**config.mk**
```make
export PLATFORM = asap7
export DESIGN_NAME = alu_share_arbiter_flat
export DESIGN_NICKNAME = d
export VERILOG_FILES = /design/src/rtl/alu_share_arbiter_if.sv /design/src/rtl/alu_share_arbiter.sv /design/src/flat_wrapper.sv
export SDC_FILE = /design/constraint.sdc
export NUM_CORES = 1
export LEC_CHECK = 0
export ABC_AREA = 0
export BUFFER_PORTS_ARGS = -buffer_cell BUFx4_ASAP7_75t_R
export CAP_MARGIN = 20
export CORE_MARGIN = 1.2
export CORE_UTILIZATION = 49
export CORNER = WC
export DETAILED_ROUTE_END_ITERATION = 10
export PLACE_DENSITY = 0.85
export RECOVER_POWER = 50
export SLEW_MARGIN = 10
export SYNTH_ARGS = -nofsm -noshare
export SYNTH_HDL_FRONTEND = slang
export SYNTH_SLANG_ARGS = --single-unit
```
**constraint.sdc**
```tcl
# times in ps, capacitances in fF
create_clock -name clk -period 475 [get_ports clk]
set_input_delay 23.75 -clock clk [delete_from_list [all_inputs] [get_ports clk]]
set_output_delay 23.75 -clock clk [all_outputs]
set_load 1 [all_outputs]
```
**src/rtl/alu_share_arbiter_if.sv**
```systemverilog
// Handshake and ALU bundle between two requesters, the arbiter and the shared ALU.
// Latency: none; this file only groups wires.
// Backpressure: per-port valid/ready on request and response, ready driven by the arbiter.
interface alu_share_arbiter_if #(
  parameter int DATA_W = 32,
  parameter int CTL_W  = 4,
  parameter int CNT_W  = 16
);
  // Port 0 request and response
  logic              req0_valid;
  logic              req0_ready;
  logic [CTL_W-1:0]  req0_ctl;
  logic [DATA_W-1:0] req0_a;
  logic [DATA_W-1:0] req0_b;
  logic              rsp0_valid;
  logic              rsp0_ready;
  logic [DATA_W-1:0] rsp0_data;
  logic              rsp0_zero;

  // Port 1 request and response
  logic              req1_valid;
  logic              req1_ready;
  logic [CTL_W-1:0]  req1_ctl;
  logic [DATA_W-1:0] req1_a;
  logic [DATA_W-1:0] req1_b;
  logic              rsp1_valid;
  logic              rsp1_ready;
  logic [DATA_W-1:0] rsp1_data;
  logic              rsp1_zero;

  // Shared ALU
  logic [CTL_W-1:0]  alu_ctl;
  logic [DATA_W-1:0] alu_a;
  logic [DATA_W-1:0] alu_b;
  logic [DATA_W-1:0] alu_out;
  logic              alu_zero;

  // Completed-response counters
  logic [CNT_W-1:0]  cnt0;
  logic [CNT_W-1:0]  cnt1;

  // Arbiter side
  modport slave (
    input  req0_valid, req0_ctl, req0_a, req0_b, rsp0_ready,
    input  req1_valid, req1_ctl, req1_a, req1_b, rsp1_ready,
    input  alu_out, alu_zero,
    output req0_ready, rsp0_valid, rsp0_data, rsp0_zero,
    output req1_ready, rsp1_valid, rsp1_data, rsp1_zero,
    output alu_ctl, alu_a, alu_b,
    output cnt0, cnt1
  );

  // Requester / ALU / observer side
  modport master (
    output req0_valid, req0_ctl, req0_a, req0_b, rsp0_ready,
    output req1_valid, req1_ctl, req1_a, req1_b, rsp1_ready,
    output alu_out, alu_zero,
    input  req0_ready, rsp0_valid, rsp0_data, rsp0_zero,
    input  req1_ready, rsp1_valid, rsp1_data, rsp1_zero,
    input  alu_ctl, alu_a, alu_b,
    input  cnt0, cnt1
  );
endinterface

```
**src/rtl/alu_share_arbiter.sv**
```systemverilog
// Round-robin sharing of one combinational ALU between two requesters, one op in flight.
// Latency: request accepted in cycle N, response valid in cycle N+2; peak 1 op per 3 cycles.
// Backpressure: request ready only in IDLE for the granted port; response held until its ready.
module alu_share_arbiter #(
  parameter int DATA_W = 32,
  parameter int CTL_W  = 4,
  parameter int CNT_W  = 16
) (
  input  logic             clk,
  input  logic             rst,
  alu_share_arbiter_if.slave bus
);

  typedef enum logic [1:0] {
    IDLE = 2'd0,
    EXEC = 2'd1,
    RESP = 2'd2
  } state_t;

  localparam logic [CNT_W-1:0] CNT_ONE = CNT_W'(1);

  state_t            state_q;
  state_t            state_d;
  logic              last_grant_q;
  logic              grant_q;
  logic [CTL_W-1:0]  op_ctl_q;
  logic [DATA_W-1:0] op_a_q;
  logic [DATA_W-1:0] op_b_q;
  logic [DATA_W-1:0] res_data_q;
  logic              res_zero_q;
  logic [CNT_W-1:0]  cnt0_q;
  logic [CNT_W-1:0]  cnt1_q;

  logic              any_req;
  logic              pick;
  logic              accept;
  logic              rsp_fire;
  logic              req0_ready;
  logic              req1_ready;
  logic              rsp0_valid;
  logic              rsp1_valid;

  // Round-robin pick: a lone requester wins, a tie goes to the port not served last
  always_comb begin
    any_req = bus.req0_valid | bus.req1_valid;
    pick    = 1'b0;
    if (bus.req0_valid && bus.req1_valid) begin
      pick = ~last_grant_q;
    end else begin
      pick = bus.req1_valid;
    end
  end

  // Next state and handshake outputs; ready only offered in IDLE so ops never overlap
  always_comb begin
    state_d    = state_q;
    req0_ready = 1'b0;
    req1_ready = 1'b0;
    rsp0_valid = 1'b0;
    rsp1_valid = 1'b0;
    accept     = 1'b0;
    rsp_fire   = 1'b0;
    case (state_q)
      IDLE: begin
        req0_ready = any_req & ~pick;
        req1_ready = any_req & pick;
        if (any_req) begin
          accept  = 1'b1;
          state_d = EXEC;
        end
      end
      EXEC: begin
        state_d = RESP;
      end
      RESP: begin
        rsp0_valid = ~grant_q;
        rsp1_valid = grant_q;
        if ((grant_q && bus.rsp1_ready) || (!grant_q && bus.rsp0_ready)) begin
          rsp_fire = 1'b1;
          state_d  = IDLE;
        end
      end
      default: begin
        state_d = IDLE;
      end
    endcase
  end

  // State register; reset abandons any op in flight
  always_ff @(posedge clk) begin
    if (rst) begin
      state_q <= IDLE;
    end else begin
      state_q <= state_d;
    end
  end

  // Capture the winning request's operands and remember who was served
  always_ff @(posedge clk) begin
    if (rst) begin
      op_ctl_q     <= '0;
      op_a_q       <= '0;
      op_b_q       <= '0;
      grant_q      <= 1'b0;
      last_grant_q <= 1'b1;
    end else if (accept) begin
      op_ctl_q     <= pick ? bus.req1_ctl : bus.req0_ctl;
      op_a_q       <= pick ? bus.req1_a   : bus.req0_a;
      op_b_q       <= pick ? bus.req1_b   : bus.req0_b;
      grant_q      <= pick;
      last_grant_q <= pick;
    end
  end

  // ALU has had a full cycle to settle on the op regs; register its result
  always_ff @(posedge clk) begin
    if (rst) begin
      res_data_q <= '0;
      res_zero_q <= 1'b0;
    end else if (state_q == EXEC) begin
      res_data_q <= bus.alu_out;
      res_zero_q <= bus.alu_zero;
    end
  end

  // Count completed responses per port, wrapping naturally
  always_ff @(posedge clk) begin
    if (rst) begin
      cnt0_q <= '0;
      cnt1_q <= '0;
    end else if (rsp_fire) begin
      if (grant_q) begin
        cnt1_q <= cnt1_q + CNT_ONE;
      end else begin
        cnt0_q <= cnt0_q + CNT_ONE;
      end
    end
  end

  assign bus.req0_ready = req0_ready;
  assign bus.req1_ready = req1_ready;
  assign bus.rsp0_valid = rsp0_valid;
  assign bus.rsp1_valid = rsp1_valid;
  assign bus.rsp0_data  = res_data_q;
  assign bus.rsp1_data  = res_data_q;
  assign bus.rsp0_zero  = res_zero_q;
  assign bus.rsp1_zero  = res_zero_q;
  assign bus.alu_ctl    = op_ctl_q;
  assign bus.alu_a      = op_a_q;
  assign bus.alu_b      = op_b_q;
  assign bus.cnt0       = cnt0_q;
  assign bus.cnt1       = cnt1_q;

endmodule
```
**src/flat_wrapper.sv**
```systemverilog
// flat-port wrapper written by rule: the top's interface ports become plain ports
module alu_share_arbiter_flat 
#(
  parameter int DATA_W = 32,
  parameter int CTL_W  = 4,
  parameter int CNT_W  = 16
)
  (clk, rst, bus_req0_valid, bus_req0_ctl, bus_req0_a, bus_req0_b, bus_rsp0_ready, bus_req1_valid, bus_req1_ctl, bus_req1_a, bus_req1_b, bus_rsp1_ready, bus_alu_out, bus_alu_zero, bus_req0_ready, bus_rsp0_valid, bus_rsp0_data, bus_rsp0_zero, bus_req1_ready, bus_rsp1_valid, bus_rsp1_data, bus_rsp1_zero, bus_alu_ctl, bus_alu_a, bus_alu_b, bus_cnt0, bus_cnt1);
  alu_share_arbiter_if #(.DATA_W(DATA_W), .CTL_W(CTL_W), .CNT_W(CNT_W)) bus_i ();
  input  logic clk;
  input  logic rst;
  input wire logic [$bits(bus_i.req0_valid)-1:0] bus_req0_valid;
  input wire logic [$bits(bus_i.req0_ctl)-1:0] bus_req0_ctl;
  input wire logic [$bits(bus_i.req0_a)-1:0] bus_req0_a;
  input wire logic [$bits(bus_i.req0_b)-1:0] bus_req0_b;
  input wire logic [$bits(bus_i.rsp0_ready)-1:0] bus_rsp0_ready;
  input wire logic [$bits(bus_i.req1_valid)-1:0] bus_req1_valid;
  input wire logic [$bits(bus_i.req1_ctl)-1:0] bus_req1_ctl;
  input wire logic [$bits(bus_i.req1_a)-1:0] bus_req1_a;
  input wire logic [$bits(bus_i.req1_b)-1:0] bus_req1_b;
  input wire logic [$bits(bus_i.rsp1_ready)-1:0] bus_rsp1_ready;
  input wire logic [$bits(bus_i.alu_out)-1:0] bus_alu_out;
  input wire logic [$bits(bus_i.alu_zero)-1:0] bus_alu_zero;
  output wire logic [$bits(bus_i.req0_ready)-1:0] bus_req0_ready;
  output wire logic [$bits(bus_i.rsp0_valid)-1:0] bus_rsp0_valid;
  output wire logic [$bits(bus_i.rsp0_data)-1:0] bus_rsp0_data;
  output wire logic [$bits(bus_i.rsp0_zero)-1:0] bus_rsp0_zero;
  output wire logic [$bits(bus_i.req1_ready)-1:0] bus_req1_ready;
  output wire logic [$bits(bus_i.rsp1_valid)-1:0] bus_rsp1_valid;
  output wire logic [$bits(bus_i.rsp1_data)-1:0] bus_rsp1_data;
  output wire logic [$bits(bus_i.rsp1_zero)-1:0] bus_rsp1_zero;
  output wire logic [$bits(bus_i.alu_ctl)-1:0] bus_alu_ctl;
  output wire logic [$bits(bus_i.alu_a)-1:0] bus_alu_a;
  output wire logic [$bits(bus_i.alu_b)-1:0] bus_alu_b;
  output wire logic [$bits(bus_i.cnt0)-1:0] bus_cnt0;
  output wire logic [$bits(bus_i.cnt1)-1:0] bus_cnt1;
  assign bus_i.req0_valid = bus_req0_valid;
  assign bus_i.req0_ctl = bus_req0_ctl;
  assign bus_i.req0_a = bus_req0_a;
  assign bus_i.req0_b = bus_req0_b;
  assign bus_i.rsp0_ready = bus_rsp0_ready;
  assign bus_i.req1_valid = bus_req1_valid;
  assign bus_i.req1_ctl = bus_req1_ctl;
  assign bus_i.req1_a = bus_req1_a;
  assign bus_i.req1_b = bus_req1_b;
  assign bus_i.rsp1_ready = bus_rsp1_ready;
  assign bus_i.alu_out = bus_alu_out;
  assign bus_i.alu_zero = bus_alu_zero;
  assign bus_req0_ready = bus_i.req0_ready;
  assign bus_rsp0_valid = bus_i.rsp0_valid;
  assign bus_rsp0_data = bus_i.rsp0_data;
  assign bus_rsp0_zero = bus_i.rsp0_zero;
  assign bus_req1_ready = bus_i.req1_ready;
  assign bus_rsp1_valid = bus_i.rsp1_valid;
  assign bus_rsp1_data = bus_i.rsp1_data;
  assign bus_rsp1_zero = bus_i.rsp1_zero;
  assign bus_alu_ctl = bus_i.alu_ctl;
  assign bus_alu_a = bus_i.alu_a;
  assign bus_alu_b = bus_i.alu_b;
  assign bus_cnt0 = bus_i.cnt0;
  assign bus_cnt1 = bus_i.cnt1;
  alu_share_arbiter #(.DATA_W(DATA_W), .CTL_W(CTL_W), .CNT_W(CNT_W)) u_core (.clk(clk), .rst(rst), .bus(bus_i));
endmodule
```
Word-level counts from Yosys, hierarchy flattened. Cells that the tools add are included.

Bits in registers: 137. Bits in latches: 0. RAM bits: 0. Bits in read-only memories: 0. Input bits: 175. Output and inout port bits: 170. Logic and storage cells: 46. Memories: 0.

Add/subtract/negate cells: 2. Multipliers: 0. Divide/modulo/power cells: 0. Magnitude comparators: 0. Eq/ne operators: 4. Shifts and indexed selects: 0. Multiplexer cells: 15. Bitwise operators: 6. Reductions and logical operators: 9.

Operators with widths (count): two-way mux 32 bit (2); adder 16 x 1 -> 16 bit (second input constant) (2); two-way mux 1 bit (9); one-hot mux 2 bit (3 select lines) (1); AND reduction 2 bit (3); two-way mux 2 bit (2); two-way mux 4 bit (1); != test 2 x 1 -> 1 bit (second input constant) (2); logical AND 1 bit (3); NOT 1 bit (3); bitwise AND 1 bit (2); equality test 2 x 1 -> 1 bit (second input constant) (1); equality test 2 bit (second input constant) (1); logical NOT 2 bit (1); logical NOT 1 bit (1); logical OR 1 bit (1); OR 1 bit (1).

Logic depth before layout (Yosys ltp). Gate-level depths: netlist of run 1.

Depth in word-level cells: 6. Depth in mapped cells: 8. Gate-level depth less buffers: 5.

Worst setup path before layout of run 1. Ideal clock, no wire load.

Path kind: reg-to-reg. Start point: reg u_core.state_q[0]. End point: reg u_core.cnt0_q[10], in the netlist u_core.bus.cnt0[10]. Setup time: 29.2 ps. Data arrival time: 400.9 ps. Required time: 445.8 ps. Path slack: 44.9 ps. Stages on the path, launching flop included: 7. Buffers on the path: 1. Period minus slack after synthesis: 430.1 ps. Cells stage by stage: DFFHQNx1 INVx2 OR5x1 OR5x1 BUFx3 OAI21x1 AND3x2.

Longest elaborated chain between the ends: 3.

RTL lines: start, declared (RTL line alu_share_arbiter.sv:22) `state_t state_q;`; start signal, assigned (RTL line alu_share_arbiter.sv:94) `state_q <= state_d;`; equality test 2 bit (RTL line alu_share_arbiter.sv:63) `case (state_q)`; two-way mux 1 bit (RTL line alu_share_arbiter.sv:63); AND reduction 2 bit (no source line); end signal, assigned (RTL line alu_share_arbiter.sv:135) `cnt0_q <= cnt0_q + CNT_ONE;`; end, declared (RTL line alu_share_arbiter.sv:31) `logic [CNT_W-1:0] cnt0_q;`.

No other way between the ends. A chain may end at the register's enable or synchronous reset.

Worst setup path after layout of run 1.
Start point: reg u_core.state_q[1]. End point: reg u_core.cnt1_q[15], in the netlist u_core.bus.cnt1[15].

Longest elaborated chain between the ends: 3.

RTL lines: equality test 2 bit (RTL line alu_share_arbiter.sv:63); two-way mux 1 bit (RTL line alu_share_arbiter.sv:63); AND reduction 2 bit (no source line); end signal, assigned (RTL line alu_share_arbiter.sv:133) `cnt1_q <= cnt1_q + CNT_ONE;`; end, declared (RTL line alu_share_arbiter.sv:32) `logic [CNT_W-1:0] cnt1_q;`.

No other way between the ends.

==> results of run 1 <==
[cells by family (layout without fill, tap and decap cells)]
family                    after synthesis  after routing  synth area share
AOI/OAI and AO/OA                     219            219            0.2570
xor gates and xnor gates               12             12           0.02043
buffers and inverters                 256            755            0.1532
DFF                                   137            137            0.4177
and+or+nand+nor                       161            161            0.1517
[per-layer routing]
metal	vias to the layer above	wire length (um)
M1	3477	-
M2	4653	929
M3	703	1399
M4	200	380
M5	2	204
M6	0	0
M7	-	0
[cell usage in the layout (no fill, tap or decap), types with 34 or more instances in the layout]
cell	n
BUFx4	347
INVx1	138
BUFx2	228
OA21x2	69
OA211x2	34
AO21x1	36
NOR2x1	71
AO22x1	68
DFFHQNx1	136
[cell type report]
cell class                      count  area (sq um)  area share
Clock inverter                      6        0.6124    0.004075
Multi-Input combinational cell    392         41.10      0.2735
Inverter                          141         6.240     0.04153
Clock buffer                       26         6.240     0.04153
Timing Repair Buffer              582         53.14      0.3536
Tap cell                          102         2.974     0.01979
Sequential cell                   137         39.96      0.2659
[worst min-delay path by stage]
stage / end / cells after the start / start
global route: u_core.bus.alu_a[13]$_SDFFE_PP0P_ / 4 / bus_req1_a[13]
global placement: u_core.state_q[1]$_SDFFE_PP0P_ / 2 / rst
CTS: u_core.bus.alu_a[14]$_SDFFE_PP0P_ / 4 / bus_req1_a[14]
detailed placement: u_core.state_q[1]$_SDFFE_PP0P_ / 2 / rst
floorplan: u_core.state_q[1]$_SDFFE_PP0P_ / 1 / rst
finish: u_core.bus.alu_a[11]$_SDFFE_PP0P_ / 4 / bus_req1_a[11]
[worst max-delay path, delay by kind of cell (launching register included)]
family | cells | cell delay, ps
XOR/XNOR | 1 | 47
AND/OR/NAND/NOR | 4 | 249
flip-flops | 1 | 103
buffers and inverters | 1 | 46
[power breakdown]
group / internal, mW / leakage, nW / total [mW] / switching (mW)
Sequential: 0.302 / 370 / 0.315 / 0.0128
Clock: 0.227 / 143 / 0.343 / 0.116
Combinational: 0.141 / 1770 / 0.227 / 0.0844
[sequential cells by signal, indices dropped and copies added, names as in the netlist]
signal	flops
u_core.state_q	2
u_core.bus.rsp0_zero	1
u_core.bus.alu_ctl	4
u_core.grant_q	1
u_core.bus.alu_b	32
u_core.bus.alu_a	32
u_core.bus.cnt0	16
u_core.bus.cnt1	16
u_core.last_grant_q	1
u_core.bus.rsp0_data	32
[repair_timing]
item,in CTS,in global routing
cloned,2,0
setup buffers,3,2
setup endpoints to repair,2,3
gates resized for setup,7,1
hold buffers,213,4
hold endpoints to repair,115,4
==> out/results.txt, run 1 <==
Setup slack, reg-to-reg - 9 ps
Number of core rows - 51
ANT nets after route - 0
Routed wire length - 2913 um
Setup TNS - 0 ps
Slowest Stage Delay on Critical Path - 103 ps
Post-Syn Area - 95.65 sq um
Post-synthesis sequential area ratio - 0.4177
Area after DPL - 126.8 sq um
Leading area contributor after synthesis - DFFHQNx1
Max VDD drop - 3048 uV
Final setup margin - 8.509 ps
Top post-synthesis cells by count - INVx1, DFFHQNx1, BUFx2
Num CTS Buffers - 17
Netlist cell types - 25
M4 usage - 0.06075
Beginning of the critical path - u_core.state_q[1]$_SDFFE_PP0P_
Highest Clock Rate - 2.144 GHz
DRC viols - 0
H-tree levels - 4
Final setup fails - 0
Clk_skew - 7.615 ps
Synth Instances - 785
CP Data Arrival Time - 567 ps
Nets - 1,446
Io pins - 345
Share of cells above drive strength 1 - 0.5896
Power per Cell Area - 5892 nW/um^2
Hold slack - 6.325 ps
Syn Area/Cell - 0.1218 sq um
Initial Util - 0.5005
Via density per instance - 6.519
Crit path to - u_core.bus.cnt1[15]$_SDFFE_PP0P_
Period Utilization, post-route - 0.9821
Final hold vios - 0
Ys flop type - DFFHQNx1
N_diodes - 0
Worst path cell trace - BUFx2 -> OR2x2 -> OR5x1 -> OR4x1 -> XNOR2x2 -> AND2x2
Crit-path max FO - 7
Detail Placement HPWL - 1951 um
Placed Cells - 1,130
Clk Tree Root Cell - BUFx4
R2R depth - 6
Die W - 16.37 um
Leakage - 2286 nW
Worst EP required - 576 ps
FILL cells - 789
Largest net degree at the start of global routing - 56
Total number of vias - 9,035
Reg2reg end - u_core.bus.cnt1[15]$_SDFFE_PP0P_
Area Overhead vs Synth - 57.12%
Clk Latency, worst-skew pair - 122 ps
Synth Register Bits - 137
Setup crit start kind - flop
CTS tree - done
Layer with the highest usage - M3
Design Area, Final - 150.3 sq um
HP Class - primary input to flop
Final Critical Period - 466.5 ps
Worst Setup Path Type - flop to flop
Die area - 268.0 sq um
CTS sink count - 137
Post-synth ARST share - 0
Grt ovf - 0
Yosys top cell area share - 0.4177
Final Max Tran Viols - 0
I/O Buffers - 344
Final core occ - 0.7864
Vias in the first global route - 8,862
Rel. slew slack - 0.2928
Wire per inst - 2.102 um
Non-Filler Instances - 1,386
Worst-Margin Slew - 226.3 ps
GRT M2 Usage - 0.2495
Status - finished, final reports clean
RSZ-0062 raised after global routing - false
Core area - 191.1 sq um
GRT Total Usage - 0.1288
Worst flop-to-flop path startpoint - u_core.state_q[1]$_SDFFE_PP0P_
M3 GRT Util - 0.2605
Clk slew on worst S/H paths - 23 ps
Largest cells by area after synthesis - DFFHQNx1, AO22x1, BUFx2
Gpl congestion - 0.5623
Net count after synthesis - 960
Die extent in y - 16.37 um
1st-iter DRT viols - 163
Max Cap Viol - 0
Dpl ws - 27.40 ps
Critical-path top delay cell - DFFHQNx2
Drt pass-1 iters - 4
Most common cell in the netlist - INVx1
CTS Buffer Depth - 2
Worst setup EP type - flop
Warnings, synthesis - 1
Final Power - 0.8854 mW
Global-route wire length before repair - 4408 um
No activity file was read; power rests on OpenSTA's default activity.
==> run 2: changes to the inputs <==
PLACE_DENSITY = 0.88   (was 0.85)
clock period = 480 ps   (was 475 ps; I/O delays follow)
==> run 2 against run 1 <==
  * Global-route usage barely moved
  * Setup slack better by 3.8 ps
  * Clock skew rose by 0.21 ps
  * Largest cell class unchanged
  * Combinational power shrank 2%
==> out/results.txt, run 2 (same netlist as run 1, synthesis figures left out) <==
Status - finished, final reports clean (unchanged)
Vias in the first global route - 8,692 (was 8,862)
Reg2reg end - u_core.bus.cnt1[15]$_SDFFE_PP0P_ (unchanged)
Drt pass-1 iters - 5 (was 4)
Largest net degree at the start of global routing - 72 (was 56)
Core area - 191.1 sq um (unchanged)
Hold slack - 6.846 ps (was 6.325 ps)
Max Cap Viol - 0 (unchanged)
Clk Latency, worst-skew pair - 122 ps (about the same)
Wire per inst - 2.144 um (was 2.102 um)
Clk slew on worst S/H paths - 23 ps (about the same)
Num CTS Buffers - 17 (unchanged)
Detail Placement HPWL - 1928 um (was 1951 um)
Commonest non-fill, non-tap cell in the layout - BUFx4 (unchanged)
Area Overhead vs Synth - 53.60% (was 57.12%)
Footprint of the multi-input gates - 41.04 sq um (was 41.10 sq um)
Die W - 16.37 um (unchanged)
Total number of vias - 8,822 (was 9,035)
CP Data Arrival Time - 444 ps (was 567 ps)
Rel. slew slack - 0.01290 (was 0.2928)
Power Internal - 0.5717 mW (was 0.6695 mW)
Number of core rows - 51 (unchanged)
Design Area, Final - 146.9 sq um (was 150.3 sq um)
I/O Buffers - 344 (unchanged)
Worst Setup Path Type - flop to output pin (was flop to flop)
R2R depth - 6 (unchanged)
Part of the power in registers - 0.401 (was 0.356)
Routed wire length - 2941 um (was 2913 um)
Via density per instance - 6.430 (was 6.519)
M3 routed WL - 1420 um (was 1399 um)
Die area - 268.0 sq um (unchanged)
Crit-path max FO - 71 (was 7)
Gpl congestion - 0.5657 (was 0.5623)
Share of cells above drive strength 1 - 0.5843 (was 0.5896)
GRT Total Usage - 0.1289 (was 0.1288)
RSZ-0062 raised after global routing - false (unchanged)
HP Class - primary input to flop (unchanged)
DRC viols - 0 (unchanged)
CTS sink count - 137 (unchanged)
1st-iter DRT viols - 117 (was 163)
Clk Tree Root Cell - BUFx4 (unchanged)
Grt ovf - 0 (unchanged)
Final hold vios - 0 (unchanged)
Commonest cells after routing, fill and taps aside - BUFx4, BUFx2, INVx1 (unchanged)
Net Sw Frac - 0.2621 (was 0.2413)
Period Utilization, post-route - 0.9743
Leakage - 2211 nW (was 2286 nW)
Highest Clock Rate - 2.138 GHz
M2 Routed Length - 919 um (was 929 um)
Die extent in y - 16.37 um (unchanged)
Area after DPL - 126.4 sq um (was 126.8 sq um)
Worst EP required - 456 ps (was 576 ps)
Hold Crit Start - bus_req1_b[11] (was bus_req1_a[11])
Nets - 1,433 (was 1,446)
Final Critical Period - 467.6 ps
Clock power frac - 0.313 (was 0.388)
Final setup fails - 0 (unchanged)
Setup TNS - 0 ps (unchanged)
Global-route wire length before repair - 4385 um (was 4408 um)
H-tree levels - 4 (unchanged)
Setup crit start kind - flop (unchanged)
M4 WL post-DR - 379 um (was 380 um)
Worst-Margin Slew - 315.9 ps (was 226.3 ps)
ANT nets after route - 0 (unchanged)
FF+latch area - 39.96 sq um (unchanged)
N_diodes - 0 (unchanged)
Max VDD drop - 2470 uV (was 3048 uV)
Power per Cell Area - 5294 nW/um^2 (was 5892 nW/um^2)
Clk_skew - 7.821 ps (was 7.615 ps)
Combinational Power Share - 0.286 (was 0.256)
Worst Hold Path EP - u_core.bus.alu_b[11]$_SDFFE_PP0P_ (was u_core.bus.alu_a[11]$_SDFFE_PP0P_)
Initial Util - 0.5005 (unchanged)
Dpl ws - 38.32 ps (was 27.40 ps)
CTS Buffer Depth - 2 (unchanged)
Final setup margin - 12.36 ps (was 8.509 ps)
Worst setup EP type - output pin (was flop)
FILL cells - 730 (was 789)
Sw power - 0.2039 mW (was 0.2137 mW)
Io pins - 345 (unchanged)
CTS tree - done (unchanged)
Setup slack, reg-to-reg - 22 ps (was 9 ps)
Worst flop-to-flop path startpoint - u_core.state_q[1]$_SDFFE_PP0P_ (unchanged)
WHS Path Cells - 4 (unchanged)
Final Max Tran Viols - 0 (unchanged)
[run 2: cell count changes in the layout (fill, tap and decap cells not counted), sizes merged]
cell	previous run	this run
BUF	608	590
INV	147	151
[run 2: worst max-delay path, cell delays in order, from the launching register on]
cell and delay [ps]:
DFFHQNx2 83, BUFx2 43, AND3x1 41, BUFx5 70
BUFx4f 56
[run 2: worst max-delay path by stage]
stage / from / endpoint / cells after the start
finish: u_core.state_q[1]$_SDFFE_PP0P_ / bus_req1_ready / 4
global route: u_core.state_q[1]$_SDFFE_PP0P_ / bus_req1_ready / 4
CTS: u_core.state_q[1]$_SDFFE_PP0P_ / bus_req0_ready / 5
detailed placement: u_core.bus.cnt0[1]$_SDFFE_PP0P_ / u_core.bus.cnt0[14]$_SDFFE_PP0P_ / 5
global placement: u_core.bus.cnt0[1]$_SDFFE_PP0P_ / u_core.bus.cnt0[11]$_SDFFE_PP0P_ / 5
floorplan: u_core.state_q[0]$_SDFFE_PP0P_ / u_core.bus.cnt0[10]$_SDFFE_PP0P_ / 6
[run 2: per-stage QoR]
stage / util / cells / power [mW]
finish: 0.7688 / 1372 / 0.7778
global route: 0.7688 / 1372 / 0.7985
floorplan: - / 785 / 0.4301
global placement: 0.6615 / 1125 / 0.5024
CTS: 0.7674 / 1369 / 0.7749
detailed placement: 0.6615 / 1125 / 0.5042
[run 2: layout make-up]
class | instances | share of cell area
clock inverters | 10 | 0.005756
flip-flops and latches | 137 | 0.2720
repair buffers | 569 | 0.3540
multi-input cells | 392 | 0.2794
clock buffers | 21 | 0.02610
well taps | 102 | 0.02025
inverters | 141 | 0.04248
[run 2: repair_timing]
item,CTS,global route
hold endpoints to repair,122,3
setup endpoints to repair,1,3
resized for setup,1,3
setup buffers,3,0
hold buffers,210,3
[run 2: power by group through the flow]
stage	Clock [mW]	Combinational (mW)	Sequential [mW]
floorplan	0	0.111	0.319
global placement	0	0.182	0.320
detailed placement	0	0.184	0.320
CTS	0.245	0.218	0.312
global route	0.254	0.231	0.313
finish	0.244	0.222	0.312
[run 2: layer usage]
layer / part of all wire / vias up / track usage
M2: 0.31 / 4509 / 0.2412
M7: 0 / - / 0
M6: 0 / 0 / 0
M3: 0.48 / 641 / 0.2635
M4: 0.13 / 221 / 0.06472
M1: - / 3451 / -
M5: 0.075 / 0 / 0.06228
==> run 3: changes to the inputs <==
BUFFER_PORTS_ARGS = -buffer_cell BUFx2_ASAP7_75t_R   (was -buffer_cell BUFx4_ASAP7_75t_R)
CORE_UTILIZATION = 50   (was 49)
CTS_BUF_LIST = BUFx4_ASAP7_75t_R   (was not set)
PLACE_DENSITY = 0.89   (was 0.88)
SLEW_MARGIN = 20   (was 10)
==> run 3 against run 2 <==
  * Design area shrank 3.9%
  * Highest routed layer unchanged
  * Fmax shrank 1.7%
  * Clock-buffer cell count grew 1
  * Power shrank 11%
  * Non-clock buffer count grew 78
  * Sequential share of layout area grew 1.1 points
  * Critical path type unchanged
  * Hold slack is essentially flat
  * Sequential power is essentially flat
  * Clock power shrank 32%
  * Cell count grew 5.5%
  * Utilization shrank 0.96 points
==> out/results.txt, run 3 (same netlist as run 1, synthesis figures left out) <==
Status - finished, final reports clean (unchanged)
Largest net degree at the start of global routing - 71 (was 72)
CTS Buffer Depth - 2 (unchanged)
Via density per instance - 6.700 (was 6.430)
HP Class - primary input to flop (unchanged)
FF+latch area - 39.96 sq um (unchanged)
ANT nets after route - 0 (unchanged)
Final Power - 0.6901 mW (was 0.7778 mW)
Final Critical Period - 475.6 ps (was 467.6 ps)
Die extent in y - 16.23 um (was 16.37 um)
CTS sink count - 137 (unchanged)
Worst Setup Path Type - flop to output pin (unchanged)
Area Overhead vs Synth - 47.55% (was 53.60%)
Wire per inst - 2.362 um (was 2.144 um)
Core area - 185.9 sq um (was 191.1 sq um)
Worst-Margin Slew - 152.4 ps (was 315.9 ps)
Drt pass-1 iters - 4 (was 5)
Final hold vios - 0 (unchanged)
Worst EP required - 456 ps (about the same)
N_diodes - 0 (unchanged)
Initial Util - 0.5145 (was 0.5005)
Clk Tree Root Cell - BUFx4 (unchanged)
DRC viols - 0 (unchanged)
I/O Buffers - 344 (unchanged)
RSZ-0062 raised after global routing - true (was false)
Highest Clock Rate - 2.102 GHz (was 2.138 GHz)
Routed wire length - 3418 um (was 2941 um)
CTS tree - done (unchanged)
Hold slack - 6.822 ps (was 6.846 ps)
Vias in the first global route - 9,028 (was 8,692)
Power per Cell Area - 4890 nW/um^2 (was 5294 nW/um^2)
Io pins - 345 (unchanged)
Gpl congestion - 0.5516 (was 0.5657)
H-tree levels - 4 (unchanged)
GRT Total Usage - 0.1375 (was 0.1289)
Clk slew on worst S/H paths - 34 ps (was 23 ps)
Part of the power in registers - 0.452 (was 0.401)
Global-route wire length before repair - 4629 um (was 4385 um)
Area after DPL - 116.3 sq um (was 126.4 sq um)
Nets - 1,511 (was 1,433)
Crit-path max FO - 37 (was 71)
Design Area, Final - 141.1 sq um (was 146.9 sq um)
Die area - 263.4 sq um (was 268.0 sq um)
Commonest cells after routing, fill and taps aside - BUFx2, INVx1, DFFHQNx1 (was BUFx4, BUFx2, INVx1)
Total number of vias - 9,695 (was 8,822)
Critical-path top delay cell - DFFHQNx2 (unchanged)
Footprint of the multi-input gates - 41.04 sq um (unchanged)
Detail Placement HPWL - 1888 um (was 1928 um)
Slowest Stage Delay on Critical Path - 93 ps (was 83 ps)
Rel. slew slack - 0.5238 (was 0.01290)
Sw power - 0.2037 mW (was 0.2039 mW)
CP Data Arrival Time - 452 ps (was 444 ps)
Power Internal - 0.4845 mW (was 0.5717 mW)
Setup slack, reg-to-reg - 6 ps (was 22 ps)
Max VDD drop - 1905 uV (was 2470 uV)
Setup crit start kind - flop (unchanged)
Combinational Power Share - 0.306 (was 0.286)
Grt ovf - 0 (unchanged)
Period Utilization, post-route - 0.9909 (was 0.9743)
1st-iter DRT viols - 162 (was 117)
Clock power frac - 0.242 (was 0.313)
Commonest non-fill, non-tap cell in the layout - BUFx2 (was BUFx4)
Worst setup EP type - output pin (unchanged)
Max Cap Viol - 0 (unchanged)
Number of core rows - 50 (was 51)
FILL cells - 693 (was 730)
Final setup fails - 0 (unchanged)
Clk_skew - 9.822 ps (was 7.821 ps)
Num CTS Buffers - 17 (unchanged)
Share of cells above drive strength 1 - 0.6080 (was 0.5843)
Net Sw Frac - 0.2952 (was 0.2621)
Leakage - 1880 nW (was 2211 nW)
Clk Latency, worst-skew pair - 111 ps (was 122 ps)
Final Max Tran Viols - 0 (unchanged)
Worst path cell trace - BUFx5 -> AND3x1 -> BUFx4f -> BUFx2 (was BUFx2 -> AND3x1 -> BUFx5 -> BUFx4f)
Final core occ - 0.7591 (was 0.7688)
Die W - 16.23 um (was 16.37 um)
run 3: changes by cell type in the layout (fill, tap and decap cells not counted):
cell     previous run  this run
BUFx4f              3         1
BUFx16f             0         2
INVx4               1         5
INVx3               6         0
INVx5               4         1
BUFx10             17         0
BUFx4             344        22
BUFx8               1         0
INVx2               2         5
BUFx3               0         3
BUFx2             220       636
run 3: area by class of cell:
cell class                      count  area share
Tap cell                          100     0.02066
Clock inverter                      8    0.004443
Sequential cell                   137      0.2832
Multi-Input combinational cell    392      0.2908
Inverter                          141     0.04422
Clock buffer                       22     0.01591
Timing Repair Buffer              647      0.3407
run 3: path summary, 6_finish.rpt:
path,from,end,depth (start not counted)
max,u_core.state_q[1]$_SDFFE_PP0P_,bus_req1_ready,4
min,bus_req1_a[29],u_core.bus.alu_a[29]$_SDFFE_PP0P_,4
max reg2reg,u_core.state_q[1]$_SDFFE_PP0P_,u_core.bus.alu_b[8]$_SDFFE_PP0P_,6
min reg2reg,u_core.bus.cnt1[12]$_SDFFE_PP0P_,u_core.bus.cnt1[12]$_SDFFE_PP0P_,1
run 3: power by group through the flow:
stage	sequential, mW	clock [mW]	combinational, mW
6_report	0.312	0.167	0.211
5_1_grt	0.312	0.173	0.219
4_1_cts	0.310	0.165	0.191
3_5_place_dp	0.320	0	0.156
3_3_place_gp	0.320	0	0.154
2_1_floorplan	0.319	0	0.111
run 3: critical path: cells and delay by family (launching register included):
family                 cells  cell delay (ps)
buffers and inverters      3              171
flip-flops                 1               93
AND/OR/NAND/NOR            1               61
run 3: metal layers:
| metal | GRT usage | up-vias | wire (um) |
|---|---|---|---|
| M3 | 0.2906 | 962 | 1740 |
| M5 | 0.06022 | 0 | 235 |
| M7 | 0 | - | 0 |
| M6 | 0 | 0 | 0 |
| M2 | 0.2634 | 4889 | 1014 |
| M4 | 0.05523 | 237 | 428 |
| M1 | - | 3607 | - |
run 3: through the flow:
stage / TNS, ps / setup slack (ps) / instances
final: 0 / 4.374 / 1447
after CTS: 0 / 1.935 / 1388
after floorplan: 0 / 49.92 / 785
after detailed placement: 0 / 37.40 / 1124
after global routing: -12.35 / -12.35 / 1447
after global placement: 0 / 38.55 / 1124
run 3: what timing repair did:
item | 4_1_cts | 5_1_grt
setup buffers | 1 | 0
resized for setup | 3 | 5
hold buffers | 233 | 57
setup endpoints to repair | 2 | 5
hold endpoints to repair | 106 | 47
